## config.mk

```make
export PLATFORM = ihp-sg13g2
export DESIGN_NAME = fifo_ctrl_flat
export DESIGN_NICKNAME = d
export VERILOG_FILES = /design/src/rtl/fifo_ctrl_pkg.sv /design/src/rtl/fifo_ctrl_if.sv /design/src/rtl/fifo_ptr_wrap.sv /design/src/rtl/fifo_ctrl.sv /design/src/flat_wrapper.sv
export SDC_FILE = /design/constraint.sdc
export NUM_CORES = 1
export LEC_CHECK = 0
export BUFFER_PORTS_ARGS = -buffer_cell sg13g2_buf_4
export CORE_UTILIZATION = 55
export CTS_BUF_LIST = sg13g2_buf_8 sg13g2_buf_16
export CTS_CLUSTER_DIAMETER = 150
export DETAILED_ROUTE_END_ITERATION = 12
export PLACE_DENSITY = 0.9
export SETUP_SLACK_MARGIN = 0.05
export SLEW_MARGIN = 0
export SYNTH_ARGS = -nofsm -noshare
export SYNTH_HDL_FRONTEND = slang
export SYNTH_SLANG_ARGS = --single-unit
```

## constraint.sdc

```tcl
create_clock -name clk -period 1.5 [get_ports clk]
set_clock_uncertainty 0.2 [all_clocks]
set_input_delay 0.075 -clock clk [delete_from_list [all_inputs] [get_ports clk]]
set_output_delay 0.075 -clock clk [all_outputs]
set_load 0.03 [all_outputs]
```

## src/rtl/fifo_ctrl_pkg.sv

```systemverilog
// Shared constants for the memory6x8 FIFO controller: state encodings,
// default thresholds and a pointer-width sanity check.
package fifo_ctrl_pkg;

  localparam logic [2:0] ST_RESET  = 3'd0;
  localparam logic [2:0] ST_INIT   = 3'd1;
  localparam logic [2:0] ST_IDLE   = 3'd2;
  localparam logic [2:0] ST_ACTIVE = 3'd3;
  localparam logic [2:0] ST_ERROR  = 3'd4;

  localparam int FIFO_DEPTH = 6;
  localparam int FIFO_PTR_W = 6;
  localparam int FIFO_CNT_W = 3;

  localparam int DEF_AE_THR = 1;
  localparam int DEF_AF_THR = FIFO_DEPTH - 1;

  // The pointer must be able to address every entry of the memory.
  localparam bit PTR_W_OK = (FIFO_DEPTH <= (1 << FIFO_PTR_W));

  function automatic int def_af_thr(input int depth);
    return depth - 1;
  endfunction

endpackage

```

## src/rtl/fifo_ctrl_if.sv

```systemverilog
// Requester/memory handshake bundle: push/pop strobes in, memory strobes
// and addresses out.
interface fifo_ctrl_if
  import fifo_ctrl_pkg::*;
#(
  parameter int PTR_W = FIFO_PTR_W
);

  logic             push;
  logic             pop;
  logic             mem_write;
  logic             mem_read;
  logic [PTR_W-1:0] wr_ptr;
  logic [PTR_W-1:0] rd_ptr;

  modport master (
    output push, pop,
    input  mem_write, mem_read, wr_ptr, rd_ptr
  );

  modport slave (
    input  push, pop,
    output mem_write, mem_read, wr_ptr, rd_ptr
  );

endinterface

```

## src/rtl/fifo_ptr_wrap.sv

```systemverilog
// Memory address register that advances on enable and wraps from
// DEPTH-1 back to 0.
module fifo_ptr_wrap
  import fifo_ctrl_pkg::*;
#(
  parameter int DEPTH = FIFO_DEPTH,
  parameter int PTR_W = FIFO_PTR_W
) (
  input  logic             clk,
  input  logic             reset,
  input  logic             en_i,
  output logic [PTR_W-1:0] ptr_o
);

  localparam logic [PTR_W-1:0] LAST = PTR_W'(DEPTH - 1);

  logic [PTR_W-1:0] ptr_q;
  logic [PTR_W-1:0] ptr_d;

  always_comb begin
    ptr_d = ptr_q;
    if (en_i) begin
      ptr_d = (ptr_q == LAST) ? '0 : ptr_q + 1'b1;
    end
  end

  always_ff @(posedge clk) begin
    if (!reset) begin
      ptr_q <= '0;
    end else begin
      ptr_q <= ptr_d;
    end
  end

  assign ptr_o = ptr_q;

endmodule

```

## src/rtl/fifo_ctrl.sv

```systemverilog
// Sequencing controller for the 6x8 buffer: accepts push/pop, drives the
// memory strobes/pointers, tracks occupancy and traps over/underflow.
module fifo_ctrl
  import fifo_ctrl_pkg::*;
#(
  parameter int DEPTH = FIFO_DEPTH,
  parameter int PTR_W = FIFO_PTR_W,
  parameter int CNT_W = FIFO_CNT_W
) (
  input  logic             clk,
  input  logic             reset,
  input  logic             init_i,
  input  logic [CNT_W-1:0] af_thresh_i,
  input  logic [CNT_W-1:0] ae_thresh_i,
  fifo_ctrl_if.slave       bus,
  output logic [CNT_W-1:0] count_o,
  output logic             full_o,
  output logic             empty_o,
  output logic             almost_full_o,
  output logic             almost_empty_o,
  output logic             error_o,
  output logic             idle_o,
  output logic [2:0]       state_o
);

  localparam logic [CNT_W-1:0] DEPTH_C  = CNT_W'(DEPTH);
  localparam logic [CNT_W-1:0] AF_RESET = CNT_W'(def_af_thr(DEPTH));
  localparam logic [CNT_W-1:0] AE_RESET = CNT_W'(DEF_AE_THR);

  logic [2:0]       state_q, state_d;
  logic [CNT_W-1:0] count_q, count_d;
  logic [CNT_W-1:0] af_thr_q, af_thr_d;
  logic [CNT_W-1:0] ae_thr_q, ae_thr_d;

  logic             full, empty;
  logic             accept_en, overflow, underflow, wr_acc, rd_acc;
  logic [PTR_W-1:0] wr_ptr, rd_ptr;

  assign full  = (count_q == DEPTH_C);
  assign empty = (count_q == '0);

  // An init request in IDLE wins over traffic, so requests that cycle are dropped.
  assign accept_en = (state_q == ST_ACTIVE) || ((state_q == ST_IDLE) && !init_i);
  assign underflow = accept_en && bus.pop && empty;
  assign overflow  = accept_en && bus.push && full && !bus.pop;
  assign wr_acc    = accept_en && bus.push && (!full || bus.pop) && !underflow;
  assign rd_acc    = accept_en && bus.pop && !empty;

  assign bus.mem_write = wr_acc;
  assign bus.mem_read  = rd_acc;

  fifo_ptr_wrap #(.DEPTH(DEPTH), .PTR_W(PTR_W)) u_wr_ptr (
    .clk   (clk),
    .reset (reset),
    .en_i  (wr_acc),
    .ptr_o (wr_ptr)
  );

  fifo_ptr_wrap #(.DEPTH(DEPTH), .PTR_W(PTR_W)) u_rd_ptr (
    .clk   (clk),
    .reset (reset),
    .en_i  (rd_acc),
    .ptr_o (rd_ptr)
  );

  assign bus.wr_ptr = wr_ptr;
  assign bus.rd_ptr = rd_ptr;

  always_comb begin
    count_d = count_q;
    case ({wr_acc, rd_acc})
      2'b10:   count_d = count_q + 1'b1;
      2'b01:   count_d = count_q - 1'b1;
      default: count_d = count_q;
    endcase
  end

  always_comb begin
    af_thr_d = af_thr_q;
    ae_thr_d = ae_thr_q;
    if (state_q == ST_INIT) begin
      af_thr_d = af_thresh_i;
      ae_thr_d = ae_thresh_i;
    end
  end

  always_comb begin
    state_d = state_q;
    case (state_q)
      ST_RESET: state_d = ST_INIT;
      ST_INIT:  state_d = init_i ? ST_INIT : ST_IDLE;
      ST_IDLE: begin
        if (underflow)   state_d = ST_ERROR;
        else if (init_i) state_d = ST_INIT;
        else if (wr_acc) state_d = ST_ACTIVE;
      end
      ST_ACTIVE: begin
        if (overflow || underflow) state_d = ST_ERROR;
        else if (count_d == '0)    state_d = ST_IDLE;
      end
      ST_ERROR: state_d = ST_ERROR;
      default:  state_d = ST_RESET;
    endcase
  end

  always_ff @(posedge clk) begin
    if (!reset) begin
      state_q  <= ST_RESET;
      count_q  <= '0;
      af_thr_q <= AF_RESET;
      ae_thr_q <= AE_RESET;
    end else begin
      state_q  <= state_d;
      count_q  <= count_d;
      af_thr_q <= af_thr_d;
      ae_thr_q <= ae_thr_d;
    end
  end

  assign count_o        = count_q;
  assign full_o         = full;
  assign empty_o        = empty;
  assign almost_full_o  = (count_q >= af_thr_q);
  assign almost_empty_o = (count_q <= ae_thr_q);
  assign error_o        = (state_q == ST_ERROR);
  assign idle_o         = (state_q == ST_IDLE);
  assign state_o        = state_q;

endmodule
```

## src/flat_wrapper.sv

```systemverilog
// flat-port wrapper written by rule: the top's interface ports become plain ports
module fifo_ctrl_flat import fifo_ctrl_pkg::*;
#(
  parameter int DEPTH = FIFO_DEPTH,
  parameter int PTR_W = FIFO_PTR_W,
  parameter int CNT_W = FIFO_CNT_W
)
  (clk, reset, init_i, af_thresh_i, ae_thresh_i, count_o, full_o, empty_o, almost_full_o, almost_empty_o, error_o, idle_o, state_o, bus_push, bus_pop, bus_mem_write, bus_mem_read, bus_wr_ptr, bus_rd_ptr);
  fifo_ctrl_if #(.PTR_W(PTR_W)) bus_i ();
  input  logic clk;
  input  logic reset;
  input  logic init_i;
  input  logic [CNT_W-1:0] af_thresh_i;
  input  logic [CNT_W-1:0] ae_thresh_i;
  output logic [CNT_W-1:0] count_o;
  output logic full_o;
  output logic empty_o;
  output logic almost_full_o;
  output logic almost_empty_o;
  output logic error_o;
  output logic idle_o;
  output logic [2:0] state_o;
  input wire logic [$bits(bus_i.push)-1:0] bus_push;
  input wire logic [$bits(bus_i.pop)-1:0] bus_pop;
  output wire logic [$bits(bus_i.mem_write)-1:0] bus_mem_write;
  output wire logic [$bits(bus_i.mem_read)-1:0] bus_mem_read;
  output wire logic [$bits(bus_i.wr_ptr)-1:0] bus_wr_ptr;
  output wire logic [$bits(bus_i.rd_ptr)-1:0] bus_rd_ptr;
  assign bus_i.push = bus_push;
  assign bus_i.pop = bus_pop;
  assign bus_mem_write = bus_i.mem_write;
  assign bus_mem_read = bus_i.mem_read;
  assign bus_wr_ptr = bus_i.wr_ptr;
  assign bus_rd_ptr = bus_i.rd_ptr;
  fifo_ctrl #(.DEPTH(DEPTH), .PTR_W(PTR_W), .CNT_W(CNT_W)) u_core (.clk(clk), .reset(reset), .init_i(init_i), .af_thresh_i(af_thresh_i), .ae_thresh_i(ae_thresh_i), .bus(bus_i), .count_o(count_o), .full_o(full_o), .empty_o(empty_o), .almost_full_o(almost_full_o), .almost_empty_o(almost_empty_o), .error_o(error_o), .idle_o(idle_o), .state_o(state_o));
endmodule
```

==> results of run 1 <==
## critical path: cells and delay by family, from the launching register on
family          cells  cell delay (ps)
compound gates      1               80
simple gates        4              480
buf+inv             1              190
flops               1              220
## placed cells by master (no fill, tap or decap), types with 4 or more instances in the layout
master,count
buf_4,36
tiehi,24
nor2_1,23
dfrbpq_1,21
inv_1,19
o21ai_1,17
buf_1,17
nand2_1,16
a21oi_1,15
nand3_1,11
dlygate4sd3_1,8
nand4_1,7
a22oi_1,6
nor3_1,6
and2_1,5
xor2_1,5
buf_8,5
xnor2_1,4
nand2b_1,4
## worst paths after layout
kind,from,to,slack [ps],depth (start not counted)
hold reg to reg,u_core.ae_thr_q[2]$_SDFFE_PN0P_,u_core.ae_thr_q[2]$_SDFFE_PN0P_,120,2
setup reg to reg,u_core.count_o[1]$_SDFF_PN0_,u_core.state_o[0]$_SDFFE_PN0P_,170,6
hold / removal,bus_pop,u_core.count_o[2]$_SDFF_PN0_,20,3
setup / recovery,u_core.count_o[1]$_SDFF_PN0_,u_core.state_o[0]$_SDFFE_PN0P_,170,6
## final cells by class
| class | instances | area share, % |
|---|---|---|
| Clock buffer | 5 | 3.20 |
| Multi-Input combinational cell | 138 | 36.0 |
| Sequential cell | 24 | 32.0 |
| Inverter | 16 | 2.36 |
| Timing Repair Buffer | 62 | 21.3 |
| Clock inverter | 3 | 0.443 |
| Tie cell | 24 | 4.72 |
## flip-flops by register name (all words and copies together) (netlist names)
name / flops
u_core.u_rd_ptr.ptr_o: 6
u_core.u_wr_ptr.ptr_o: 6
u_core.ae_thr_q: 3
u_core.af_thr_q: 3
u_core.count_o: 3
u_core.state_o: 3
## report_power, final
group	internal [uW]	switching, uW
Combinational	67.9	90.8
Clock	252	158
Sequential	890	10.6
## cell families (layout without fill, tap and decap cells)
kind of cell | count (synthesis) | in the layout | synth area share, %
and+or+nand+nor | 87 | 87 | 28.6
other | 1 | 24 | 0.266
buffers and inverters | 25 | 86 | 7.92
AOI/OAI and AO/OA | 41 | 41 | 14.6
xor gates and xnor gates | 9 | 9 | 4.79
muxes | 1 | 1 | 0.666
DFF | 24 | 24 | 43.1
## metrics by stage
step / setup WS, ps / utilization [%]
after floorplan: -55.8 / -
after CTS: 116 / 77.0
after detailed placement: 130 / 71.5
final: 172 / 77.4
after global placement: 164 / 71.5
after global routing: 79.2 / 77.4
## per-layer routing
metal | track usage (%) | share of wire [%] | vias up
Metal3 | 10.7 | 40 | 41
Metal1 | - | - | 807
Metal4 | 0 | 3.8 | 0
Metal2 | 19.0 | 56 | 645
Metal5 | 0 | 0 | -
## timing repair
item / in CTS / in global routing
endpoints found under the hold margin: 10 / 0
setup buffers: 0 / 2
hold buffers: 8 / 0
endpoints found under the setup margin: 0 / 2
==> flow_summary_export.csv, run 1 <==
group,metric,value,unit
critical_path,worstSetupPathType,"reg2reg",
synthesis,netlist.area_leader.share,43.1,%
detailed_routing,dr.pass1.iters,4,
clock_network,cts_buffers,5,
detailed_routing,totalWireLength,5.33,mm
synthesis,syn-cell-area,2730,sq um
synthesis,synth.most_common_cell,"dfrbpq_1",
layout,layout.cells.non_filler,272,
detailed_routing,metal2Wirelength,2.98,mm
grt,grt_max_degree,9,
placed_design,place_area,3410,sq um
critical_path,worstSetupStartpointType,"flop",
grt,antenna_found_initial,0,
sta,fin_setup_tns,0,ps
critical_path,cp_max_fo,7,
critical_path,crit_slowest_cell,"dfrbpq_1",
sta,maxSlewViolCount,0,
detailed_routing,route.metal3.wl,2.15,mm
layout,fillers,225,
synthesis,synthTopCellsByArea,"dfrbpq_1 43%, nor2_1 6.1%, o21ai_1 5.7%",
layout,regArea,1180,sq um
critical_path,endpoint_kind,"flop",
floorplan,num_tap_cells,0,
sta,holdWs,21.3,ps
grt,overflow,0,
detailed_routing,drtIter0Drc,125,
sta,slew-limit-headroom,90.7,%
detailed_routing,wire_per_inst,19.6,microns
placed_design,io_buffers,36,
clock_network,root_buffer,"buf_8",
pwr,powerDensity,398,nW/um^2
synthesis,yosys_warnings,1,
layout,multi_input_area,1330,sq um
synthesis,yosys.area.top_type,"dfrbpq_1",
synthesis,avgSynthCellArea,14.5,sq um
layout,drive_gt1_share,18.0,%
detailed_routing,vias_per_cell,5.49,
grt,grt_pass1_wl,8.90,mm
placed_design,hpwl,4.09,mm
clock_network,clk_latency,140,ps
run_status,status,"finished clean",
synthesis,synth_ff_type,"dfrbpq_1",
sta,min_period,1330,ps
grt,grt_usage,7.17,%
pwr,p_leak,0.0891,uW
sta,drv_fanout,0,
synthesis,synthTopCellsByCount,"24 x dfrbpq_1, 23 x nor2_1, 17 x o21ai_1",
clock_network,cts_tree,"done",
sta,final_hold_viol_count,0,
pwr,fin_total_pwr,1470,uW
critical_path,slowest_delay,220,ps
floorplan,num_rows,18,
synthesis,synth_cell_types,31,
grt,grt_pass1_vias,1498,
floorplan,core_area,4770,sq um
critical_path,critPathRequiredTime,1300,ps
layout,final_area,3690,sq um
sta,rsz0062_at_grt,"no",
sta,finalCritPeriodShare,88.5,%
clock_network,htreeDepth,2,
detailed_routing,postRouteAntennaNets,0,
placed_design,gp_congestion,0.472,
layout,diodes,0,
clock_network,clk_pin_slew,30,ps
sta,fmax,0.753,GHz
clock_network,cts.sinks,24,
floorplan,die_x,105,microns
floorplan,start_util,57.2,%
pwr,irDropWorstVdd,0.00425,V
critical_path,cp.arrival,1130,ps
floorplan,die_area,11100,sq um
clock_network,clk_path_buf_depth,2,
layout,synthToLayoutAreaGrowth,35.4,%
layout,nNetsFinal,282,
floorplan,pin_count,37,
sta,setup_viol,0,
synthesis,synth_cells,188,
detailed_routing,via_count,1493,
floorplan,die_h,105,microns
sta,worstMarginPinSlew,234,ps
detailed_routing,drc,0,
clock_network,ctsResizeCount,0,
synthesis,ys_ff_latch,24,
detailed_routing,routed-wl-metal4,201,microns
critical_path,crit_chain,"nor3_2 > buf_1 > nand2_1 > nand3_1 > o21ai_1 > nor4_1",
job,maxCapViolCount,0,
worst_hold_path,hp-class,"in2reg",
synthesis,ys_seq_area_share,43.1,%
placed_design,placed_cells,254,
Note: power is estimated with default switching activity, not from simulation.
==> run 2: changes to the inputs <==
--- a/config.mk
+++ b/config.mk
@@ -7,4 +7,5 @@
 export LEC_CHECK = 0
 export BUFFER_PORTS_ARGS = -buffer_cell sg13g2_buf_4
+export CORE_ASPECT_RATIO = 0.9
 export CORE_UTILIZATION = 55
 export CTS_BUF_LIST = sg13g2_buf_8 sg13g2_buf_16
==> constraint.sdc (replaced) <==
create_clock -name clk -period 1.5 [get_ports clk]
set_clock_uncertainty 0.2 [all_clocks]
set_input_delay 0 -clock clk [delete_from_list [all_inputs] [get_ports clk]]
set_output_delay 0 -clock clk [all_outputs]
set_load 0.03 [all_outputs]
==> flow_summary_export.csv, run 2 (synthesized netlist as in run 1, its figures left out) <==
group,metric,value,unit
run_status,status,"finished clean",
critical_path,endpoint_kind,"flop",
sta,min_period,1390,ps
critical_path,slowest_delay,350,ps
floorplan,die_h,102,microns
clock_network,clk_path_buf_depth,2,
detailed_routing,route.metal3.wl,2.41,mm
worst_hold_path,hp-class,"reg2reg",
sta,maxSlewViolCount,0,
detailed_routing,totalWireLength,5.81,mm
detailed_routing,drc,0,
clock_network,cts_buffers,5,
detailed_routing,via_count,1568,
critical_path,worstSetupPathType,"in2reg",
pwr,irDropWorstVdd,0.00372,V
layout,synthToLayoutAreaGrowth,37.4,%
floorplan,core_area,4750,sq um
clock_network,ctsResizeCount,0,
clock_network,htreeDepth,2,
grt,grt_usage,7.48,%
floorplan,num_tap_cells,0,
floorplan,num_rows,17,
placed_design,io_buffers,36,
sta,finalCritPeriodShare,92.4,%
grt,grt_pass1_vias,1559,
pwr,p_leak,0.0864,uW
critical_path,cp_common_cell,"nand4_1",
grt,grt_pass1_wl,9.44,mm
sta,setup_viol,0,
detailed_routing,dr.pass1.iters,4,
floorplan,die_x,109,microns
critical_path,worstSetupStartpointType,"input port",
detailed_routing,vias_per_cell,5.68,
grt,antenna_found_initial,0,
clock_network,clk_pin_slew,30,ps
critical_path,crit_chain,"dlygate4sd3_1 > buf_4 > nand4_1 > nor3_1 > nand4_1 > xor2_1 > nor2_1",
detailed_routing,metal2Wirelength,3.11,mm
detailed_routing,wire_per_inst,21.1,microns
critical_path,crit_slowest_cell,"dlygate4sd3_1",
layout,final_cell_mix,"36 x buf_4, 24 x tiehi, 23 x nor2_1, 21 x dfrbpq_1, 19 x inv_1",
detailed_routing,routed-wl-metal4,283,microns
job,maxCapViolCount,0,
grt,overflow,0,
critical_path,cp_max_fo,6,
placed_design,hpwl,4.29,mm
grt,grt_max_degree,9,
layout,layout_commonest_cell,"buf_4",
placed_design,gp_congestion,0.480,
sta,final_hold_viol_count,0,
sta,rsz0062_at_grt,"no",
floorplan,die_area,11100,sq um
sta,drv_fanout,0,
floorplan,pin_count,37,
clock_network,cts.sinks,24,
clock_network,clk_latency,140,ps
clock_network,root_buffer,"buf_8",
sta,slew-limit-headroom,90.4,%
layout,diodes,0,
clock_network,cts_tree,"done",
pwr,fin_total_pwr,1480,uW
critical_path,cp.arrival,1210,ps
layout,postLayoutCoreUtil,78.8,%
sta,fmax,0.721,GHz
layout,nNetsFinal,286,
layout,fillers,221,
floorplan,start_util,57.4,%
detailed_routing,postRouteAntennaNets,0,
pwr,powerDensity,394,nW/um^2
critical_path,critPathRequiredTime,1320,ps
sta,worstMarginPinSlew,240,ps
layout,drive_gt1_share,17.8,%
detailed_routing,drtIter0Drc,127,
==> run 2: changes by cell type in the layout (fill, tap and decap cells not counted) <==
cell           delta
dlygate4sd3_1     +3
buf_1             +1
==> run 2: worst paths after layout <==
check / slack [ps] / start / endpoint / cells past startpoint
max: 110 / bus_push / u_core.u_wr_ptr.ptr_o[5]$_SDFFE_PN0P_ / 7
max reg2reg: 180 / u_core.count_o[1]$_SDFF_PN0_ / u_core.state_o[0]$_SDFFE_PN0P_ / 6
min reg2reg: 120 / u_core.ae_thr_q[1]$_SDFFE_PN0P_ / u_core.ae_thr_q[1]$_SDFFE_PN0P_ / 2
min: 120 / u_core.ae_thr_q[1]$_SDFFE_PN0P_ / u_core.ae_thr_q[1]$_SDFFE_PN0P_ / 2
==> run 2: per-layer routing <==
layer	GRT usage, %	vias up	share of wire, %
Metal5	0	-	0.22
Metal4	0	3	4.9
Metal3	10.9	60	41
Metal2	20.3	687	53
Metal1	-	818	-
==> run 2: area by class of cell <==
class / count / area, sq um / area share [%]
clock buffer: 5 / 118 / 3.15
timing repair buffer: 66 / 842 / 22.5
tie: 24 / 174 / 4.65
inverter: 16 / 87.1 / 2.33
clock inverter: 3 / 16.3 / 0.436
sequential: 24 / 1180 / 31.5
multi-input combinational: 138 / 1330 / 35.4
==> run 2: worst max-delay path: cells and delay by family <==
| kind | cells | cell delay [ps] |
|---|---|---|
| xor+xnor | 1 | 140 |
| buf+inv | 2 | 450 |
| simple gates | 4 | 620 |
==> run 2: what timing repair did <==
action	CTS	global route
hold endpoints to repair	17	0
setup buffers	0	3
endpoints found under the setup margin	0	5
hold buffers	11	0
==> run 2: report_power, final <==
group	switching (uW)	internal [uW]
clock	158	252
combinational	91.5	72.0
sequential	12.6	890
total	262	1210
==> run 2: per-stage QoR <==
| step | hold WS [ps] | setup slack, ps | cells | TNS (ps) | cell area (sq um) |
|---|---|---|---|---|---|
| after CTS | 120 | 68.0 | 273 | 0 | 3720 |
| after global routing | 144 | 48.9 | 276 | 0 | 3740 |
| final | 117 | 114 | 276 | 0 | 3740 |
| after floorplan | -95.5 | -55.8 | 211 | -181 | 2910 |
| after global placement | -35.5 | 196 | 254 | 0 | 3410 |
| after detailed placement | -27.3 | 118 | 254 | 0 | 3410 |
==> run 3: changes to the inputs <==
Settings changed: CTS_BUF_LIST sg13g2_buf_8 sg13g2_buf_16 to default, SLEW_MARGIN 0 to 20.
==> flow_summary_export.csv, run 3 (synthesized netlist as in run 1, its figures left out) <==
group,metric,value,unit
grt,grt_max_degree,9,
clock_network,root_buffer,"buf_4",
layout,drive_gt1_share,17.8,%
sta,finalCritPeriodShare,89.5,%
layout,layout.cells.non_filler,275,
sta,min_period,1340,ps
detailed_routing,drtIter0Drc,124,
detailed_routing,vias_per_cell,5.57,
sta,fin_setup_tns,0,ps
grt,overflow,0,
detailed_routing,drc,0,
layout,final_area,3690,sq um
sta,rsz0062_at_grt,"no",
clock_network,cts_buffers,5,
critical_path,crit_slowest_cell,"dfrbpq_2",
detailed_routing,via_count,1532,
detailed_routing,postRouteAntennaNets,0,
grt,grt_pass1_wl,9.14,mm
layout,nNetsFinal,285,
sta,final_hold_viol_count,0,
grt,antenna_found_initial,0,
critical_path,slowest_delay,210,ps
placed_design,hpwl,4.29,mm
clock_network,ctsResizeCount,0,
sta,drv_fanout,0,
sta,worstMarginPinSlew,228,ps
critical_path,cp_max_fo,8,
critical_path,worstSetupPathType,"reg2out",
job,maxCapViolCount,0,
pwr,p_leak,0.0868,uW
clock_network,clk_latency,190,ps
floorplan,die_area,11100,sq um
grt,grt_usage,7.22,%
sta,maxSlewViolCount,0,
detailed_routing,totalWireLength,5.54,mm
critical_path,worstSetupStartpointType,"flop",
sta,slew-limit-headroom,90.9,%
critical_path,cp_num_buf_inv,2,
floorplan,die_x,109,microns
detailed_routing,dr.pass1.iters,4,
worst_hold_path,hp-class,"reg2reg",
sta,setup_viol,0,
clock_network,cts.sinks,24,
critical_path,cp.arrival,1140,ps
floorplan,num_rows,17,
floorplan,start_util,57.4,%
critical_path,worst_path_dominant_cell_family,"simple AND/OR/NAND/NOR gates",
run_status,status,"finished clean",
layout,postLayoutCoreUtil,77.7,%
floorplan,die_h,102,microns
placed_design,placed_cells,254,
critical_path,crit_chain,"nand2b_2 > nor2_2 > buf_1 > and3_1 > buf_4",
clock_network,clk_pin_slew,50,ps
placed_design,io_buffers,36,
critical_path,endpoint_kind,"output port",
clock_network,clk_path_buf_depth,2,
grt,grt_pass1_vias,1529,
pwr,powerDensity,365,nW/um^2
layout,layout_commonest_cell,"buf_4",
floorplan,core_area,4750,sq um
clock_network,cts_tree,"done",
layout,diodes,0,
layout,synthToLayoutAreaGrowth,35.4,%
floorplan,num_tap_cells,0,
critical_path,critPathRequiredTime,1300,ps
sta,fmax,0.745,GHz
pwr,irDropWorstVdd,0.00289,V
layout,final_cell_mix,"41 x buf_4, 24 x tiehi, 23 x nor2_1, 21 x buf_1, 21 x dfrbpq_1",
placed_design,gp_congestion,0.480,
placed_design,place_area,3410,sq um
clock_network,htreeDepth,2,
detailed_routing,wire_per_inst,20.1,microns
floorplan,pin_count,37,
==> run 3: cell types whose count changed in the layout (fill, tap and decap cells not counted), sizes merged <==
cell and change:
dlygate4sd3 -1, buf +3, inv -3
==> run 3: area by class of cell <==
type                    count  area [sq um]
repair buffers             65           826
clock buffers               8          94.3
inverters                  16          87.1
fillers                   227          1060
multi-input cells         138          1330
tie cells                  24           174
flip-flops and latches     24          1180
==> run 3: worst reg2reg max path: stages, from the launching register on <==
cell and delay (ps):
dfrbpq_2 210, nand2b_2 160, nor4_2 160, buf_2 140, nand3_1 140, xor2_1 140
nor2_1 60
==> run 3: path summary, 6_finish.rpt <==
path	from	slack, ps	to	cells past startpoint
setup reg to reg	u_core.state_o[2]$_SDFFE_PN0P_	180	u_core.u_rd_ptr.ptr_o[5]$_SDFFE_PN0P_	6
hold / removal	u_core.ae_thr_q[1]$_SDFFE_PN0P_	120	u_core.ae_thr_q[1]$_SDFFE_PN0P_	2
setup / recovery	u_core.state_o[2]$_SDFFE_PN0P_	160	bus_mem_write	5
hold reg to reg	u_core.ae_thr_q[1]$_SDFFE_PN0P_	120	u_core.ae_thr_q[1]$_SDFFE_PN0P_	2
==> run 3: repair_timing <==
item | 4_1_cts | 5_1_grt
endpoints found under the setup margin | 0 | 4
hold buffers | 10 | 0
endpoints found under the hold margin | 21 | 0
setup buffers | 0 | 3
==> run 3: stage by stage <==
step | hold WS [ps] | worst slack [ps] | power (uW)
2_1_floorplan | -95.5 | -55.8 | 998
3_3_place_gp | -35.5 | 196 | 1050
3_5_place_dp | -27.3 | 118 | 1050
4_1_cts | 125 | 87.1 | 1350
5_1_grt | 149 | 72.3 | 1390
6_report | 122 | 157 | 1350
==> run 3: report_power, final <==
part           switching (uW)  internal [uW]  total [uW]
logic                    90.9           70.6         162
registers                12.4            886         899
clock network             140            145         285
total                     243           1100        1350
==> run 3: per-layer routing <==
layer	up-vias	global-route usage (%)	wire length, microns
Metal5	-	0	3
Metal4	2	0	192
Metal3	46	10.7	2340
Metal2	670	19.4	3010
Metal1	814	-	-
